## config.mk

```make
export PLATFORM = asap7
export DESIGN_NAME = oled_text_engine_flat
export DESIGN_NICKNAME = d
export VERILOG_FILES = /design/src/rtl/oled_text_engine_if.sv /design/src/rtl/oled_text_engine.sv /design/src/flat_wrapper.sv
export SDC_FILE = /design/constraint.sdc
export NUM_CORES = 1
export LEC_CHECK = 0
export BUFFER_PORTS_ARGS = -buffer_cell BUFx4_ASAP7_75t_R
export CAP_MARGIN = 40
export CORE_AREA = 1 1 17.7 17.9
export CORNER = WC
export CTS_CLUSTER_DIAMETER = 10
export DETAILED_ROUTE_END_ITERATION = 8
export DIE_AREA = 0 0 18.7 18.9
export GPL_TIMING_DRIVEN = 1
export PLACE_DENSITY_LB_ADDON = 0.05
export SKIP_LAST_GASP = 1
export SYNTH_ARGS = -nofsm -noshare
export SYNTH_HDL_FRONTEND = slang
export SYNTH_SLANG_ARGS = --single-unit
```

## constraint.sdc

```tcl
# times in ps, capacitances in fF
create_clock -name clock -period 1239 [get_ports clock]
set_clock_uncertainty 20 [all_clocks]
set_input_delay 123.9 -clock clock [delete_from_list [all_inputs] [get_ports clock]]
set_output_delay 123.9 -clock clock [all_outputs]
set_load 1 [all_outputs]
```

## src/rtl/oled_text_engine_if.sv

```systemverilog
// Character stream handshake between application logic and the OLED text engine.
// The app side drives code/valid; the engine answers with ready.
interface oled_text_engine_if;
   logic [6:0] char_code;
   logic       char_valid;
   logic       char_ready;

   modport master (
      output char_code,
      output char_valid,
      input  char_ready
   );

   modport slave (
      input  char_code,
      input  char_valid,
      output char_ready
   );
endinterface

```

## src/rtl/oled_text_engine.sv

```systemverilog
// SSD1306 text controller: power-up/init sequencing, screen clear, glyph streaming and an
// SPI serialiser, all driven from one sequencer with registered panel outputs.
module oled_text_engine #(
   parameter int unsigned CLK_DIV      = 5,
   parameter int unsigned DELAY_CYCLES = 100000,
   parameter int unsigned PAGES        = 4,
   parameter int unsigned COLUMNS      = 128,
   parameter int unsigned GLYPH_W      = 8,
   parameter logic [7:0]  COM_CFG      = 8'h00
) (
   input  logic                   clock,
   input  logic                   reset_n,
   output logic                   oled_spi_clk,
   output logic                   oled_spi_data,
   output logic                   oled_vdd,
   output logic                   oled_vbat,
   output logic                   oled_reset_n,
   output logic                   oled_dc_n,
   oled_text_engine_if.slave      charIf,
   input  logic                   clear_req,
   input  logic                   home_req,
   output logic [6:0]             glyph_addr,
   input  logic [GLYPH_W*8-1:0]   glyph_data,
   output logic [2:0]             cursor_page,
   output logic [6:0]             cursor_col,
   output logic                   init_done
);

   localparam int unsigned DIV_W  = (CLK_DIV > 1) ? $clog2(CLK_DIV) : 1;
   localparam int unsigned DLY_W  = $clog2(DELAY_CYCLES);
   localparam int unsigned BYTES  = PAGES * COLUMNS;
   localparam int unsigned BYTE_W = $clog2(BYTES);
   localparam int unsigned GI_W   = (GLYPH_W > 1) ? $clog2(GLYPH_W) : 1;

   localparam logic [DIV_W-1:0]  DivLast   = DIV_W'(CLK_DIV - 1);
   localparam logic [DLY_W-1:0]  DlyLast   = DLY_W'(DELAY_CYCLES - 1);
   localparam logic [BYTE_W-1:0] ByteLast  = BYTE_W'(BYTES - 1);
   localparam logic [GI_W-1:0]   GlyphLast = GI_W'(GLYPH_W - 1);
   localparam logic [7:0]        ColLast   = 8'(COLUMNS - 1);
   localparam logic [7:0]        PageLast  = 8'(PAGES - 1);

   // Command table segment boundaries
   localparam logic [4:0] StepOff     = 5'd0;
   localparam logic [4:0] StepPumpEnd = 5'd4;
   localparam logic [4:0] StepWin     = 5'd14;
   localparam logic [4:0] StepWinEnd  = 5'd19;

   typedef enum logic [3:0] {
      StPwrVdd,
      StDelay,
      StCmd,
      StRstLo,
      StRstHi,
      StVbat,
      StZero,
      StReady,
      StGlyph,
      StWaitSpi
   } state_e;

   state_e            state;
   state_e            retState;
   logic [4:0]        step;
   logic [DLY_W-1:0]  delayCnt;
   logic [BYTE_W-1:0] byteCnt;
   logic [GI_W-1:0]   glyphIdx;
   logic              doClear;
   logic              clearPend;
   logic              homePend;

   logic              spiActive;
   logic [DIV_W-1:0]  divCnt;
   logic [3:0]        edgeCnt;
   logic [6:0]        shiftReg;

   logic              spiGo;
   logic [7:0]        spiByte;
   logic              spiDc;
   logic [7:0]        glyphByte;
   logic [7:0]        colNext;
   logic              charReady;

   function automatic logic [7:0] cmdByte(input logic [4:0] idx);
      logic [7:0] b;
      case (idx)
         5'd0:    b = 8'hAE;
         5'd1:    b = 8'h8D;
         5'd2:    b = 8'h14;
         5'd3:    b = 8'hD9;
         5'd4:    b = 8'hF1;
         5'd5:    b = 8'h81;
         5'd6:    b = 8'hFF;
         5'd7:    b = 8'hA0;
         5'd8:    b = 8'hC0;
         5'd9:    b = 8'hDA;
         5'd10:   b = COM_CFG;
         5'd11:   b = 8'h20;
         5'd12:   b = 8'h00;
         5'd13:   b = 8'hAF;
         5'd14:   b = 8'h21;
         5'd15:   b = 8'h00;
         5'd16:   b = ColLast;
         5'd17:   b = 8'h22;
         5'd18:   b = 8'h00;
         5'd19:   b = PageLast;
         default: b = 8'h00;
      endcase
      return b;
   endfunction

   assign glyphByte = glyph_data[32'(glyphIdx) * 8 +: 8];
   assign colNext   = {1'b0, cursor_col} + 8'(GLYPH_W);

   // A request arriving this very cycle also blocks the character so it is serviced first
   assign charReady = (state == StReady) && !clearPend && !homePend && !clear_req && !home_req;
   assign charIf.char_ready = charReady;

   always_comb begin
      spiGo   = 1'b0;
      spiByte = 8'h00;
      spiDc   = 1'b0;
      if (!spiActive) begin
         unique case (state)
            StCmd: begin
               spiGo   = 1'b1;
               spiByte = cmdByte(step);
            end
            StZero: begin
               spiGo = 1'b1;
               spiDc = 1'b1;
            end
            StGlyph: begin
               spiGo   = 1'b1;
               spiByte = glyphByte;
               spiDc   = 1'b1;
            end
            default: ;
         endcase
      end
   end

   always_ff @(posedge clock or negedge reset_n) begin
      if (!reset_n) begin
         state         <= StPwrVdd;
         retState      <= StPwrVdd;
         step          <= '0;
         delayCnt      <= '0;
         byteCnt       <= '0;
         glyphIdx      <= '0;
         doClear       <= 1'b0;
         clearPend     <= 1'b0;
         homePend      <= 1'b0;
         spiActive     <= 1'b0;
         divCnt        <= '0;
         edgeCnt       <= '0;
         shiftReg      <= '0;
         oled_spi_clk  <= 1'b1;
         oled_spi_data <= 1'b0;
         oled_vdd      <= 1'b1;
         oled_vbat     <= 1'b1;
         oled_reset_n  <= 1'b1;
         oled_dc_n     <= 1'b0;
         glyph_addr    <= '0;
         cursor_page   <= '0;
         cursor_col    <= '0;
         init_done     <= 1'b0;
      end else begin
         // Serialiser: leading high half-period carries the MSB, then 8 low/high pairs;
         // later bits change on the falling edges, away from the panel's rising-edge sample.
         if (spiActive) begin
            if (divCnt == DivLast) begin
               divCnt       <= '0;
               oled_spi_clk <= ~oled_spi_clk;
               edgeCnt      <= edgeCnt + 4'd1;
               if (oled_spi_clk && (edgeCnt != 4'd0)) begin
                  oled_spi_data <= shiftReg[6];
                  shiftReg      <= {shiftReg[5:0], 1'b0};
               end
               if (edgeCnt == 4'd15) begin
                  spiActive <= 1'b0;
               end
            end else begin
               divCnt <= divCnt + DIV_W'(1);
            end
         end
         if (spiGo) begin
            spiActive     <= 1'b1;
            shiftReg      <= spiByte[6:0];
            oled_spi_data <= spiByte[7];
            oled_dc_n     <= spiDc;
            divCnt        <= '0;
            edgeCnt       <= '0;
         end

         if (clear_req) begin
            clearPend <= 1'b1;
            homePend  <= 1'b0;
         end else if (home_req) begin
            homePend <= 1'b1;
         end

         case (state)
            StPwrVdd: begin
               oled_vdd <= 1'b0;
               delayCnt <= DlyLast;
               retState <= StCmd;
               step     <= StepOff;
               state    <= StDelay;
            end
            StDelay: begin
               if (delayCnt == '0) begin
                  state <= retState;
               end else begin
                  delayCnt <= delayCnt - DLY_W'(1);
               end
            end
            StCmd: begin
               if (spiGo) begin
                  step <= step + 5'd1;
                  if (step == StepWin) begin
                     cursor_page <= '0;
                     cursor_col  <= '0;
                  end
                  if (step == StepOff) begin
                     retState <= StRstLo;
                     state    <= StWaitSpi;
                  end else if (step == StepPumpEnd) begin
                     retState <= StVbat;
                     state    <= StWaitSpi;
                  end else if (step == StepWinEnd) begin
                     if (doClear) begin
                        state <= StZero;
                     end else begin
                        retState <= StReady;
                        state    <= StWaitSpi;
                     end
                  end
               end
            end
            StRstLo: begin
               oled_reset_n <= 1'b0;
               delayCnt     <= DlyLast;
               retState     <= StRstHi;
               state        <= StDelay;
            end
            StRstHi: begin
               oled_reset_n <= 1'b1;
               delayCnt     <= DlyLast;
               retState     <= StCmd;
               state        <= StDelay;
            end
            StVbat: begin
               oled_vbat <= 1'b0;
               doClear   <= 1'b1;
               delayCnt  <= DlyLast;
               retState  <= StCmd;
               state     <= StDelay;
            end
            StZero: begin
               if (spiGo) begin
                  if (byteCnt == ByteLast) begin
                     byteCnt  <= '0;
                     retState <= StReady;
                     state    <= StWaitSpi;
                  end else begin
                     byteCnt <= byteCnt + BYTE_W'(1);
                  end
               end
            end
            StWaitSpi: begin
               if (!spiActive) begin
                  state <= retState;
               end
            end
            StReady: begin
               init_done <= 1'b1;
               if (clearPend) begin
                  clearPend <= clear_req;
                  homePend  <= 1'b0;
                  doClear   <= 1'b1;
                  step      <= StepWin;
                  state     <= StCmd;
               end else if (homePend) begin
                  homePend <= home_req & ~clear_req;
                  doClear  <= 1'b0;
                  step     <= StepWin;
                  state    <= StCmd;
               end else if (charIf.char_valid && charReady) begin
                  glyph_addr <= charIf.char_code;
                  glyphIdx   <= GlyphLast;
                  state      <= StGlyph;
               end
            end
            StGlyph: begin
               if (spiGo) begin
                  if (glyphIdx == '0) begin
                     // Horizontal addressing wraps the panel pointer the same way
                     if (colNext >= 8'(COLUMNS)) begin
                        cursor_col <= '0;
                        if (cursor_page == 3'(PAGES - 1)) begin
                           cursor_page <= '0;
                        end else begin
                           cursor_page <= cursor_page + 3'd1;
                        end
                     end else begin
                        cursor_col <= colNext[6:0];
                     end
                     retState <= StReady;
                     state    <= StWaitSpi;
                  end else begin
                     glyphIdx <= glyphIdx - GI_W'(1);
                  end
               end
            end
            default: state <= StPwrVdd;
         endcase
      end
   end

endmodule
```

## src/flat_wrapper.sv

```systemverilog
// flat-port wrapper written by rule: the top's interface ports become plain ports
module oled_text_engine_flat 
#(
   parameter int unsigned CLK_DIV      = 5,
   parameter int unsigned DELAY_CYCLES = 100000,
   parameter int unsigned PAGES        = 4,
   parameter int unsigned COLUMNS      = 128,
   parameter int unsigned GLYPH_W      = 8,
   parameter logic [7:0]  COM_CFG      = 8'h00
)
  (clock, reset_n, oled_spi_clk, oled_spi_data, oled_vdd, oled_vbat, oled_reset_n, oled_dc_n, clear_req, home_req, glyph_addr, glyph_data, cursor_page, cursor_col, init_done, charIf_char_code, charIf_char_valid, charIf_char_ready);
  oled_text_engine_if charIf_i ();
  input  logic clock;
  input  logic reset_n;
  output logic oled_spi_clk;
  output logic oled_spi_data;
  output logic oled_vdd;
  output logic oled_vbat;
  output logic oled_reset_n;
  output logic oled_dc_n;
  input  logic clear_req;
  input  logic home_req;
  output logic [6:0] glyph_addr;
  input  logic [GLYPH_W*8-1:0] glyph_data;
  output logic [2:0] cursor_page;
  output logic [6:0] cursor_col;
  output logic init_done;
  input wire logic [$bits(charIf_i.char_code)-1:0] charIf_char_code;
  input wire logic [$bits(charIf_i.char_valid)-1:0] charIf_char_valid;
  output wire logic [$bits(charIf_i.char_ready)-1:0] charIf_char_ready;
  assign charIf_i.char_code = charIf_char_code;
  assign charIf_i.char_valid = charIf_char_valid;
  assign charIf_char_ready = charIf_i.char_ready;
  oled_text_engine #(.CLK_DIV(CLK_DIV), .DELAY_CYCLES(DELAY_CYCLES), .PAGES(PAGES), .COLUMNS(COLUMNS), .GLYPH_W(GLYPH_W), .COM_CFG(COM_CFG)) u_core (.clock(clock), .reset_n(reset_n), .oled_spi_clk(oled_spi_clk), .oled_spi_data(oled_spi_data), .oled_vdd(oled_vdd), .oled_vbat(oled_vbat), .oled_reset_n(oled_reset_n), .oled_dc_n(oled_dc_n), .charIf(charIf_i), .clear_req(clear_req), .home_req(home_req), .glyph_addr(glyph_addr), .glyph_data(glyph_data), .cursor_page(cursor_page), .cursor_col(cursor_col), .init_done(init_done));
endmodule
```

---- Word-level counts from Yosys, hierarchy flattened ----
Memory sizes are Yosys's and may differ from the RTL's.
Index checks and enable logic that the tools add are counted.
word-level totals
  word-level logic and storage cells ...... 202
  memory bits (read-only) ................. 256
  memories kept ........................... 1
  register bits after elaboration ......... 84
memory list
  memory            words  width  rd ports  clocked after memory_dff  wr ports  line                    source
  (name not given)  32     8      1         0                         0         oled_text_engine.sv:85  case (idx)
operators by class
  bitwise operators ....................... 5
  add/subtract/negate cells ............... 8
  multiplexer cells ....................... 87
  eq/ne operators ......................... 34
  shift operators ......................... 1
  reductions and logical operators ........ 42
  magnitude comparators ................... 1
operator list
  cell                                                                   count
  4-bit two-way mux                                                      26
  64-bit by 7-bit indexed part select with 8-bit output                  1
  7-bit two-way mux                                                      9
  3-bit two-way mux                                                      14
  17-bit case mux with 2 select lines                                    1
  4-bit case mux with 7 select lines                                     1
  1-bit two-way mux                                                      22
  4-bit case mux with 5 select lines                                     1
  17-bit zero test                                                       1
  17-bit two-way mux                                                     1
  17-bit by 1-bit subtractor with 17-bit output (second input constant)  1
  4-bit by 3-bit == test with 1-bit output (second input constant)       4
  2-bit by 1-bit != test with 1-bit output (second input constant)       8
  8-bit case mux with 2 select lines                                     1
  2-bit nonzero test                                                     8
  5-bit two-way mux                                                      3
  5-bit case mux with 3 select lines                                     1
  7-bit case mux with 2 select lines                                     1
  4-bit == test (second input constant)                                  3
  2-bit != test (second input constant)                                  6
  3-bit case mux with 2 select lines                                     2
  6-bit AND reduction                                                    2
  2-bit AND reduction                                                    5
  9-bit by 1-bit adder with 9-bit output (second input constant)         1
  other kinds (39)                                                       55

---- Depth between registers and ports, before layout ----
Gate-level depths: netlist of run 1.
  depth after elaboration ................. 10
  mapped depth ............................ 9

---- Worst setup path before layout of run 1 ----
OpenSTA, ideal clock, no wires.
  kind .................................... register -> register
  from .................................... reg u_core.delayCnt[1]
  to ...................................... reg u_core.delayCnt[14]
  setup slack ............................. 735.3 ps
  data arrival time ....................... 449.1 ps
  library setup time ...................... 34.6 ps
  cell stages (with the launch flop) ...... 9
  data required time ...................... 1184.4 ps
  path through ............................ DFFASRHQNx1 -> AND5x2 -> AND5x2 -> AO21x2 -> BUFx12f -> AND2x2 -> BUFx6f -> AO21x1 -> AO22x2
between the ends
  cells in the longest elaborated chain, start to end .. 3
  elaborated cells between the ends (all ways) .. 6
  classes of those cells .................. add/sub (1); eq/ne (1); mux (2); reduce/logical (2)
RTL lines
  element                                                                                   line                                              source
  start: declaration                                                                        oled_text_engine.sv:64                            logic [DLY_W-1:0] delayCnt;
  start signal: assignment                                                                  oled_text_engine.sv:205                           delayCnt <= DlyLast;
  start signal: assignment                                                                  oled_text_engine.sv:214                           delayCnt <= delayCnt - DLY_W'(1);
  start signal: assignment                                                                  oled_text_engine.sv:242                           delayCnt <= DlyLast;
  17-bit by 1-bit subtractor with 17-bit output / 17-bit zero test (equally long branches)  oled_text_engine.sv:214, oled_text_engine.sv:211
  17-bit two-way mux / 2-bit != test (equally long branches)                                --
  17-bit case mux with 2 select lines / 2-bit AND reduction (equally long branches)         --
Parallel ways exist; a longest one is shown, timed or not. The select of a mux whose other input is x is not followed.
A chain may end at the register's enable or synchronous reset.

---- Worst setup path in the final report of run 1 ----
  from .................................... reg u_core.state[1]
  to ...................................... out charIf_char_ready
between the ends
  cells in the longest elaborated chain, start to end .. 5
RTL lines
  element                                   line                     source
  start: declaration                        oled_text_engine.sv:61   state_e state;
  start signal: assignment                  oled_text_engine.sv:144  state <= StPwrVdd;
  start signal: assignment                  oled_text_engine.sv:208  state <= StDelay;
  start signal: assignment                  oled_text_engine.sv:212  state <= retState;
  4-bit by 3-bit == test with 1-bit output  oled_text_engine.sv:115  assign charReady = (state == StReady) && !clearPend && !homePend && !clear_req && !home_req;
  1-bit logical AND (4 in a row)            oled_text_engine.sv:115
  end: declaration                          flat_wrapper.sv:30       output wire logic [$bits(charIf_i.char_ready)-1:0] charIf_char_ready;
Every way passes these cells.

==> flow_metrics.py, run 1 <==
metrics = {
    "run_status": {
        "status": "completed",
    },
    "clock_network": {
        "cts_buffers": 9,
        "clockBufferDepth": 2,
        "cts_setup_buffers": 0,
        "htree_levels": 3,
        "clk_pin_slew_ps": 39,
        "cts_sinks": 80,
        "clk_root_buffer_cell": "BUFx4",
        "post_cts_resized": 0,
        "hold_buffers": 0,
        "clkLatencyLatePin_ps": 96,
        "cts_tree": "done",
    },
    "detailed_routing": {
        "m3_length_um": 1007,
        "vias_per_cell": 7.082,
        "dr_total_vias": 6360,
        "wl_per_cell_um": 2.259,
        "drtIter0Drc": 150,
        "postRouteAntennaNets": 0,
        "wl_um": 2029,
        "remaining_drc_errors": 0,
        "top_layer": "M6",
        "wl_m4_um": 142,
        "dr.pass1.iters": 4,
        "drt-m2-wl_um": 808,
    },
    "cells_and_area": {
        "drive_above_1_share_pct": 31.91,
        "final_nets": 845,
        "layout_commonest_cell": "BUFx4",
        "layout_common_cells": "BUFx4, DFFASRHQNx1, TIEHIx1, AO21x1, INVx1",
        "fin_util_pct": 34.94,
        "area_delta_synth_final_pct": 19.06,
        "num_antenna_cells": 0,
        "design_area_um2": 97.28,
    },
    "floorplanning": {
        "initial_utilization_pct": 29.35,
        "fp.dieW_um": 18.70,
        "fp.dieArea_um2": 353.4,
        "top_level_ports": 101,
        "fp-row-count": 62,
        "coreArea_um2": 278.4,
        "die_h_um": 18.90,
    },
    "setup_path": {
        "worstSetupStartpoint": "u_core.state[1]$_DFFE_PN0P_",
        "crit_arrival_ps": 531,
        "worstSetupEndpointType": "primary output",
        "critPathBufInv": 2,
        "r2r_cells": 6,
        "path_cells": "INVx1, AND4x1, AND2x2, BUFx4",
        "r2r_slack_ps": 578,
        "critPathTopFamily": "flip-flops",
        "cp-start-kind": "flop",
        "path_depth": 4,
        "cpPeakStageDelay_ps": 166,
        "r2r-end": "u_core.shiftReg[0]$_DFFE_PN0P_",
        "critical_path_class": "reg -> out",
        "cp_slowest_cell": "DFFASRHQNx1",
        "required_ps": 1095,
        "reg2reg_from": "u_core.state[3]$_DFFE_PN0P_",
        "path_max_fanout": 16,
    },
    "sta": {
        "slew_headroom_pct": 18.72,
        "rsz0062_at_grt": "no",
        "setup_viol": 0,
        "slew_viol_final": 0,
        "worstMarginPinSlew_ps": 260.1,
        "fmax_mhz": 1482,
        "finalHoldViolCount": 0,
        "post-route-min-period_ps": 674.6,
        "setup_tns_ps": 0,
        "min_period_over_period_pct": 54.45,
    },
    "yosys": {
        "yosysWarnings": 1,
        "synth_top_area_share_pct": 37.12,
        "synthesis.area_um2": 81.71,
        "ys_seq_area_share_pct": 37.12,
        "synthCells": 621,
        "ys_types": 42,
        "postSynthAreaPerCell_um2": 0.1316,
        "synth_top_area_cell": "DFFASRHQNx1",
        "synth_area_leaders": "DFFASRHQNx1, AO21x1, AOI21x1",
        "synth_seq_cells": 80,
    },
    "global_routing": {
        "overflow": 0,
        "grt_pass1_wl_um": 3195,
        "grt_max_degree": 52,
        "track_usage_pct": 7.050,
        "grt_pass1_vias": 6061,
    },
    "placed_design": {
        "io_buffers": 97,
        "placed_area_um2": 95.44,
        "gp_congestion": 0.5455,
        "hpwl_um": 1496,
    },
    "pwr": {
        "p_per_area_nw_per_um2": 924.4,
        "leakagePower_uw": 1.196,
        "finalPower_uw": 89.92,
        "ir_drop_mv": 0.5315,
    },
    "hold_path": {
        "hold_depth": 2,
        "hold_path_end": "u_core.homePend$_DFF_PN0_",
        "min_from": "clear_req",
        "hp-class": "in -> reg",
    },
    "job": {
        "maxCapViolCount": 0,
    },
}
[report_power, final]
| group | internal (µW) | switching (µW) | leakage [µW] |
|---|---|---|---|
| Sequential | 37.9 | 0.0628 | 0.175 |
| Clock | 19.2 | 21.7 | 0.0318 |
| Combinational | 5.47 | 4.31 | 0.990 |
[Yosys cell counts (all sizes together)]
master,n
DFFASRHQN,80
AO21,70
INV,67
BUF,45
NAND2,36
AND2,35
AND3,30
AOI21,28
OR3,26
NOR2,25
OA21,24
OA211,21
OR2,19
AND4,15
OAI21,15
XOR2,14
AO32,11
OR4,10
AO221,9
AOI22,9
OAI22,6
AND5,5
XNOR2,5
AOI221,3
AO22,2
OA222,2
OA33,2
OR5,2
AOI211,1
NAND3,1
NOR3,1
TIEHI,1
TIELO,1
[layer usage]
| layer | vias to the layer above | global-route usage (%) |
|---|---|---|
| M7 | - | 0 |
| M6 | 0 | 0 |
| M5 | 4 | 2.046 |
| M4 | 84 | 2.414 |
| M3 | 286 | 14.04 |
| M2 | 3592 | 16.00 |
| M1 | 2394 | - |
[registers in the layout (all words and copies together), names as in the netlist, 3 cells and up]
| signal | count |
|---|---|
| u_core.glyph_addr | 7 |
| u_core.cursor_page | 3 |
| u_core.step | 5 |
| u_core.glyphIdx | 3 |
| u_core.byteCnt | 9 |
| u_core.cursor_col | 4 |
| u_core.state | 4 |
| u_core.delayCnt | 17 |
| u_core.divCnt | 3 |
| u_core.shiftReg | 7 |
| u_core.edgeCnt | 4 |
| u_core.retState | 3 |
[through the flow]
step | setup WS [ps] | instances | hold slack [ps]
after floorplan | 735.3 | 702 | 57.87
after global placement | 588.5 | 882 | 62.12
after detailed placement | 585.0 | 882 | 62.43
after CTS | 567.0 | 898 | 20.50
after global routing | 545.6 | 898 | 17.52
final | 564.4 | 898 | 25.16
[worst max-delay path by stage]
| stage | slack [ps] | to |
|---|---|---|
| 2_1_floorplan | 735 | u_core.delayCnt[14]$_DFFE_PN0P_ |
| 3_3_place_gp | 588 | u_core.shiftReg[0]$_DFFE_PN0P_ |
| 3_5_place_dp | 585 | u_core.shiftReg[0]$_DFFE_PN0P_ |
| 4_1_cts | 567 | charIf_char_ready |
| 5_1_grt | 546 | charIf_char_ready |
| 6_report | 564 | charIf_char_ready |
[kinds of logic after synthesis]
group | count (synthesis) | synth area share, %
and+or+nand+nor | 205 | 23.41
AOI/OAI and AO/OA | 203 | 27.59
DFF | 80 | 37.12
other | 2 | 0.1071
xor gates and xnor gates | 19 | 3.729
buffers and inverters | 112 | 8.048
[cell type report]
class / count / area, µm²
Tap cell: 124 / 3.616
Tie cell: 83 / 3.630
Fill cell: 1414 / 181.1
Inverter: 67 / 2.960
Clock inverter: 3 / 0.2624
Sequential cell: 80 / 30.33
Timing Repair Buffer: 101 / 10.19
Clock buffer: 13 / 1.575
Multi-Input combinational cell: 427 / 44.72
No activity file was read; power rests on OpenSTA's default activity.
==> run 2: changes to the inputs <==
- ABC_AREA: default -> 1
- CORE_AREA: 1 1 17.7 17.9 -> 1 1 18.4 18.6
- DIE_AREA: 0 0 18.7 18.9 -> 0 0 19.4 19.6
- clock period: 1239 -> 680 ps (I/O delays scaled with it)
==> flow_metrics.py, run 2 <==
metrics = {
    "run_status": {
        "status": "completed",
    },
    "cells_and_area": {
        "layout_common_cells": "BUFx4, INVx1, NOR2x1, DFFASRHQNx1, TIEHIx1",
        "num_antenna_cells": 0,
        "fill_cells": 1485,
        "final_nets": 960,
        "seqCellArea_um2": 30.33,
        "largest_register_ff_count": 17,
        "drive_above_1_share_pct": 25.42,
        "design_area_um2": 107.1,
        "final-instance-count-excl-fill": 1017,
        "registers.top_by_ff_count": "u_core.delayCnt",
        "largestRegisters": "u_core.delayCnt x17, u_core.byteCnt x9",
        "layout_commonest_cell": "BUFx4",
        "multi_input_area_um2": 51.93,
        "area_delta_synth_final_pct": 19.72,
    },
    "job": {
        "maxCapViolCount": 0,
    },
    "placed_design": {
        "hpwl_um": 1623,
        "io_buffers": 97,
        "placed_area_um2": 104.8,
        "gp_congestion": 0.5620,
        "dpl.cell_count": 992,
    },
    "clock_network": {
        "clk_pin_slew_ps": 38,
        "cts_tree": "done",
        "clk_root_buffer_cell": "BUFx4",
        "htree_levels": 3,
        "clkLatencyLatePin_ps": 95,
        "cts_sinks": 80,
        "post_cts_resized": 0,
        "cts_setup_buffers": 0,
        "cts_buffers": 9,
        "clockBufferDepth": 2,
    },
    "yosys": {
        "synthAdderAreaFrac_pct": 0,
        "synthesis.area_um2": 89.45,
        "synth_area_leaders": "DFFASRHQNx1, OAI21x1, NOR2x1",
        "yosysWarnings": 1,
        "ys_seq_area_share_pct": 33.90,
        "synthCells": 706,
        "synth_top_area_share_pct": 33.90,
        "synth-compound-area-share_pct": 27.76,
        "postSynthAreaPerCell_um2": 0.1267,
        "synth_async_sr_flop_share_pct": 100.0,
        "synth_comb_area_leader": "simple AND/OR/NAND/NOR gates",
        "ys_types": 37,
        "synth.most_common_cell": "INVx1",
        "synth_top_area_cell": "DFFASRHQNx1",
        "synth_simple_gate_area_share_pct": 28.33,
        "synth_seq_cells": 80,
        "yosys.area_share.xor_xnor_pct": 1.972,
        "synthTopCellsByCount": "INVx1, NOR2x1, DFFASRHQNx1, AO21x1",
        "ys.flop_type": "DFFASRHQNx1",
    },
    "sta": {
        "setup_viol": 0,
        "rsz0062_at_grt": "no",
        "slew_headroom_pct": 32.56,
        "post-route-min-period_ps": 589.7,
        "min_period_over_period_pct": 86.73,
        "slew_viol_final": 0,
        "worstMarginPinSlew_ps": 215.8,
        "finalHoldViolCount": 0,
        "fmax_mhz": 1696,
        "setup_tns_ps": 0,
    },
    "floorplanning": {
        "initial_utilization_pct": 29.86,
        "coreArea_um2": 299.5,
        "fp.dieW_um": 19.40,
        "die_h_um": 19.60,
        "top_level_ports": 101,
        "fp.dieArea_um2": 380.2,
        "fp-row-count": 64,
    },
    "pwr": {
        "leakagePower_uw": 1.314,
        "ir_drop_mv": 0.7341,
        "finalPower_uw": 161.2,
        "p_per_area_nw_per_um2": 1505,
    },
    "global_routing": {
        "overflow": 0,
        "grt_pass1_wl_um": 3257,
        "track_usage_pct": 6.669,
        "grt_max_degree": 52,
        "grt_pass1_vias": 6294,
    },
    "detailed_routing": {
        "remaining_drc_errors": 0,
        "dr_total_vias": 6491,
        "dr.pass1.iters": 3,
        "vias_per_cell": 6.382,
        "wl_um": 2030,
        "drtIter0Drc": 117,
        "wl_per_cell_um": 1.996,
        "postRouteAntennaNets": 0,
    },
    "setup_path": {
        "required_ps": 727,
        "critical_path_class": "reg -> reg",
        "worstSetupEndpointType": "flop",
        "crit_arrival_ps": 636,
        "cp-start-kind": "flop",
        "path_max_fanout": 11,
    },
    "hold_path": {
        "hp-class": "in -> async",
    },
}
-- run 2: changes by cell type after synthesis, sizes merged, moves of 14 or more --
cell / delta
INV: +24
NAND2: +50
NOR2: +61
OAI21: +57
OA211: -20
OR2: -17
AND4: -14
-- run 2: metal layers --
metal / vias up / GRT usage, % / wire, µm
M3: 259 / 13.25 / 986
M6: 0 / 0 / 0
M2: 3600 / 14.86 / 838
M5: 0 / 1.723 / 46
M1: 2591 / - / -
M4: 41 / 2.678 / 158
M7: - / 0 / 0
-- run 2: through the flow --
| step | setup WS (ps) | utilization [%] | hold slack, ps |
|---|---|---|---|
| floorplan | 166.4 | - | 5.158 |
| global placement | 102.2 | 34.97 | 61.61 |
| detailed placement | 93.82 | 34.97 | 60.44 |
| CTS | 87.70 | 35.75 | 4.143 |
| global route | 60.52 | 35.75 | 2.604 |
| finish | 90.26 | 35.75 | 7.091 |
-- run 2: cells by family (layout without fill, tap and decap cells) --
kind of cell           Yosys count  after routing
other                            2             83
flip-flops                      80             80
XOR/XNOR                        11             11
buffers and inverters          125            227
AND/OR/NAND/NOR                261            261
AO/OA/AOI/OAI                  227            227
-- run 2: worst paths after layout --
check	from	endpoint	slack (ps)	cells past startpoint
max reg2reg	u_core.state[0]$_DFFE_PN0P_	u_core.oled_spi_data$_DFFE_PN0P_	90	10
max in group asynchronous	reset_n	u_core.divCnt[2]$_DFFE_PN0P_	470	3
min in group clock	home_req	u_core.homePend$_DFF_PN0_	13	4
min	reset_n	u_core.delayCnt[10]$_DFFE_PN0P_	7	2
max	u_core.state[0]$_DFFE_PN0P_	u_core.oled_spi_data$_DFFE_PN0P_	90	10
min reg2reg	u_core.shiftReg[5]$_DFFE_PN0P_	u_core.shiftReg[5]$_DFFE_PN0P_	59	1
-- run 2: area by class of cell --
class                      instances  share of cell area (%)
clock buffer                      12                   1.253
clock inverter                     4                  0.3131
inverter                          91                   3.853
multi-input combinational        499                   48.50
sequential                        80                   28.32
tap                              128                   3.485
tie                               83                   3.390
timing repair buffer             120                   10.89
-- run 2: worst max-delay path, cell delays in order (launching register included) --
cell	delay (ps)
DFFASRHQNx1	148
INVx4	35
NOR2x1	41
NAND2x2	46
NAND2x2	44
NOR2x2	33
NOR2x2	42
INVx2	47
NAND2x1	47
NOR2x1	30
AOI21x1	21
-- run 2: where the power goes --
part	total, µW	internal, µW	switching, µW
clock	69.0	29.8	39.2
combinational	19.3	10.2	7.98
sequential	72.9	72.6	0.147
total	161	113	47.3
-- run 2: timing repair --
action	4_1_cts	5_1_grt
endpoints found under the setup margin	0	0
endpoints found under the hold margin	54	0
hold buffers	9	0
==> run 3: changes to the inputs <==
- CORE_AREA: 1 1 18.4 18.6 -> 1 1 17.1 17.3
- DIE_AREA: 0 0 19.4 19.6 -> 0 0 18.1 18.3
==> flow_metrics.py, run 3 (synthesis gave the netlist of run 2 again) <==
metrics = {
    "run_status": {
        "status": "completed",
    },
    "clock_network": {
        "cts_setup_buffers": 0,
        "clkLatencyLatePin_ps": 97,
        "cts_tree": "done",
        "cts_sinks": 80,
        "clk_pin_slew_ps": 44,
        "cts_buffers": 9,
        "htree_levels": 3,
        "post_cts_resized": 0,
        "clk_root_buffer_cell": "BUFx4",
        "clockBufferDepth": 2,
    },
    "sta": {
        "post-route-min-period_ps": 599.2,
        "setup_viol": 0,
        "whs_ps": 13.62,
        "min_period_over_period_pct": 88.11,
        "slew_viol_final": 0,
        "slew_headroom_pct": 37.05,
        "setup_tns_ps": 0,
        "fmax_mhz": 1669,
        "worstMarginPinSlew_ps": 201.4,
        "finalHoldViolCount": 0,
        "rsz0062_at_grt": "no",
    },
    "setup_path": {
        "r2r_cells": 8,
        "cp_slowest_cell": "DFFASRHQNx1",
        "reg2reg_from": "u_core.state[1]$_DFFE_PN0P_",
        "cpPeakStageDelay_ps": 156,
        "cp-start-kind": "flop",
        "worstSetupStartpoint": "u_core.state[1]$_DFFE_PN0P_",
        "path_cells": "NOR2x1, INVx1, NOR2x2, NAND3x1, INVx2, BUFx4",
        "crit_arrival_ps": 511,
        "worstSetupEndpointType": "primary output",
        "path_max_fanout": 8,
        "r2r-end": "u_core.step[0]$_DFFE_PN0P_",
        "critical_path_class": "reg -> out",
        "r2r_slack_ps": 81,
        "required_ps": 592,
        "endpoint": "charIf_char_ready",
    },
    "placed_design": {
        "io_buffers": 97,
        "gp_congestion": 0.5702,
        "hpwl_um": 1560,
        "placed_area_um2": 104.5,
    },
    "cells_and_area": {
        "num_antenna_cells": 0,
        "layout_common_cells": "BUFx4, INVx1, NOR2x1, DFFASRHQNx1, TIEHIx1",
        "largest_register_ff_count": 17,
        "area_delta_synth_final_pct": 19.76,
        "fin_util_pct": 41.23,
        "final_nets": 962,
        "largestRegisters": "u_core.delayCnt x17, u_core.byteCnt x9",
        "registers.top_by_ff_count": "u_core.delayCnt",
        "layout_commonest_cell": "BUFx4",
        "drive_above_1_share_pct": 25.59,
        "design_area_um2": 107.1,
    },
    "detailed_routing": {
        "vias_per_cell": 6.492,
        "wl_um": 1961,
        "m3_length_um": 956,
        "drtIter0Drc": 146,
        "postRouteAntennaNets": 0,
        "remaining_drc_errors": 0,
        "dr.pass1.iters": 3,
        "wl_m4_um": 158,
        "wl_per_cell_um": 1.940,
        "dr_total_vias": 6563,
        "drt-m2-wl_um": 797,
    },
    "floorplanning": {
        "initial_utilization_pct": 34.43,
        "fp-row-count": 60,
        "die_h_um": 18.30,
        "top_level_ports": 101,
        "coreArea_um2": 259.8,
        "fp.dieW_um": 18.10,
        "fp.dieArea_um2": 331.2,
    },
    "global_routing": {
        "overflow": 0,
        "track_usage_pct": 7.357,
        "grt_pass1_vias": 6334,
        "grt_pass1_wl_um": 3182,
        "grt_max_degree": 47,
    },
    "pwr": {
        "p_per_area_nw_per_um2": 1493,
        "ir_drop_mv": 0.6612,
        "leakagePower_uw": 1.313,
    },
    "hold_path": {
        "hp-class": "in -> reg",
    },
    "job": {
        "maxCapViolCount": 0,
    },
}
==> run 3: metal layers <==
layer	track usage, %	part of all wire, %	vias to the layer above
M7	0	0	-
M6	0	0	0
M5	1.746	2.4	0
M4	2.813	8.1	52
M3	14.43	49	270
M2	17.07	41	3646
M1	-	-	2595
==> run 3: final cells by class <==
cell class | count | area, µm²
timing repair buffer | 122 | 11.80
clock buffer | 9 | 0.9185
multi-input combinational | 499 | 51.93
inverter | 91 | 4.126
tie | 83 | 3.630
fill | 1349 | 152.7
clock inverter | 7 | 0.8894
tap | 120 | 3.499
sequential | 80 | 30.33
==> run 3: worst min path at each step <==
stage	start	endpoint	slack, ps	cells after the start
floorplan	reset_n	u_core.oled_reset_n$_DFFE_PN1P_	5	0
global placement	u_core.shiftReg[5]$_DFFE_PN0P_	u_core.shiftReg[5]$_DFFE_PN0P_	64	1
detailed placement	u_core.shiftReg[5]$_DFFE_PN0P_	u_core.shiftReg[5]$_DFFE_PN0P_	61	1
CTS	reset_n	u_core.delayCnt[13]$_DFFE_PN0P_	2	2
global route	charIf_char_code[3]	u_core.glyph_addr[3]$_DFFE_PN0P_	2	3
finish	charIf_char_code[4]	u_core.glyph_addr[4]$_DFFE_PN0P_	14	3
==> run 3: what timing repair did <==
action | 4_1_cts | 5_1_grt
setup endpoints to repair | 0 | 0
endpoints found under the hold margin | 49 | 2
hold buffers | 10 | 1
==> run 3: report_power, final <==
part	switching [µW]	internal, µW	leakage (µW)
clock	43.9	23.7	0.0261
combinational	8.05	10.4	1.10
sequential	0.141	72.4	0.185
==> run 3: stage by stage <==
| stage | std cells | setup WS (ps) | power (µW) |
|---|---|---|---|
| after detailed placement | 984 | 97.38 | 93.99 |
| after global placement | 984 | 109.3 | 93.92 |
| after floorplan | 787 | 166.4 | 82.06 |
| after CTS | 1010 | 79.69 | 162.8 |
| after global routing | 1011 | 52.95 | 167.0 |
| final | 1011 | 80.84 | 160.0 |
==> run 3: worst max-delay path: cells and delay by family (launching register included) <==
kind,cells,cell delay [ps]
buffers and inverters,3,110
and+or+nand+nor,3,146
DFF,1,156
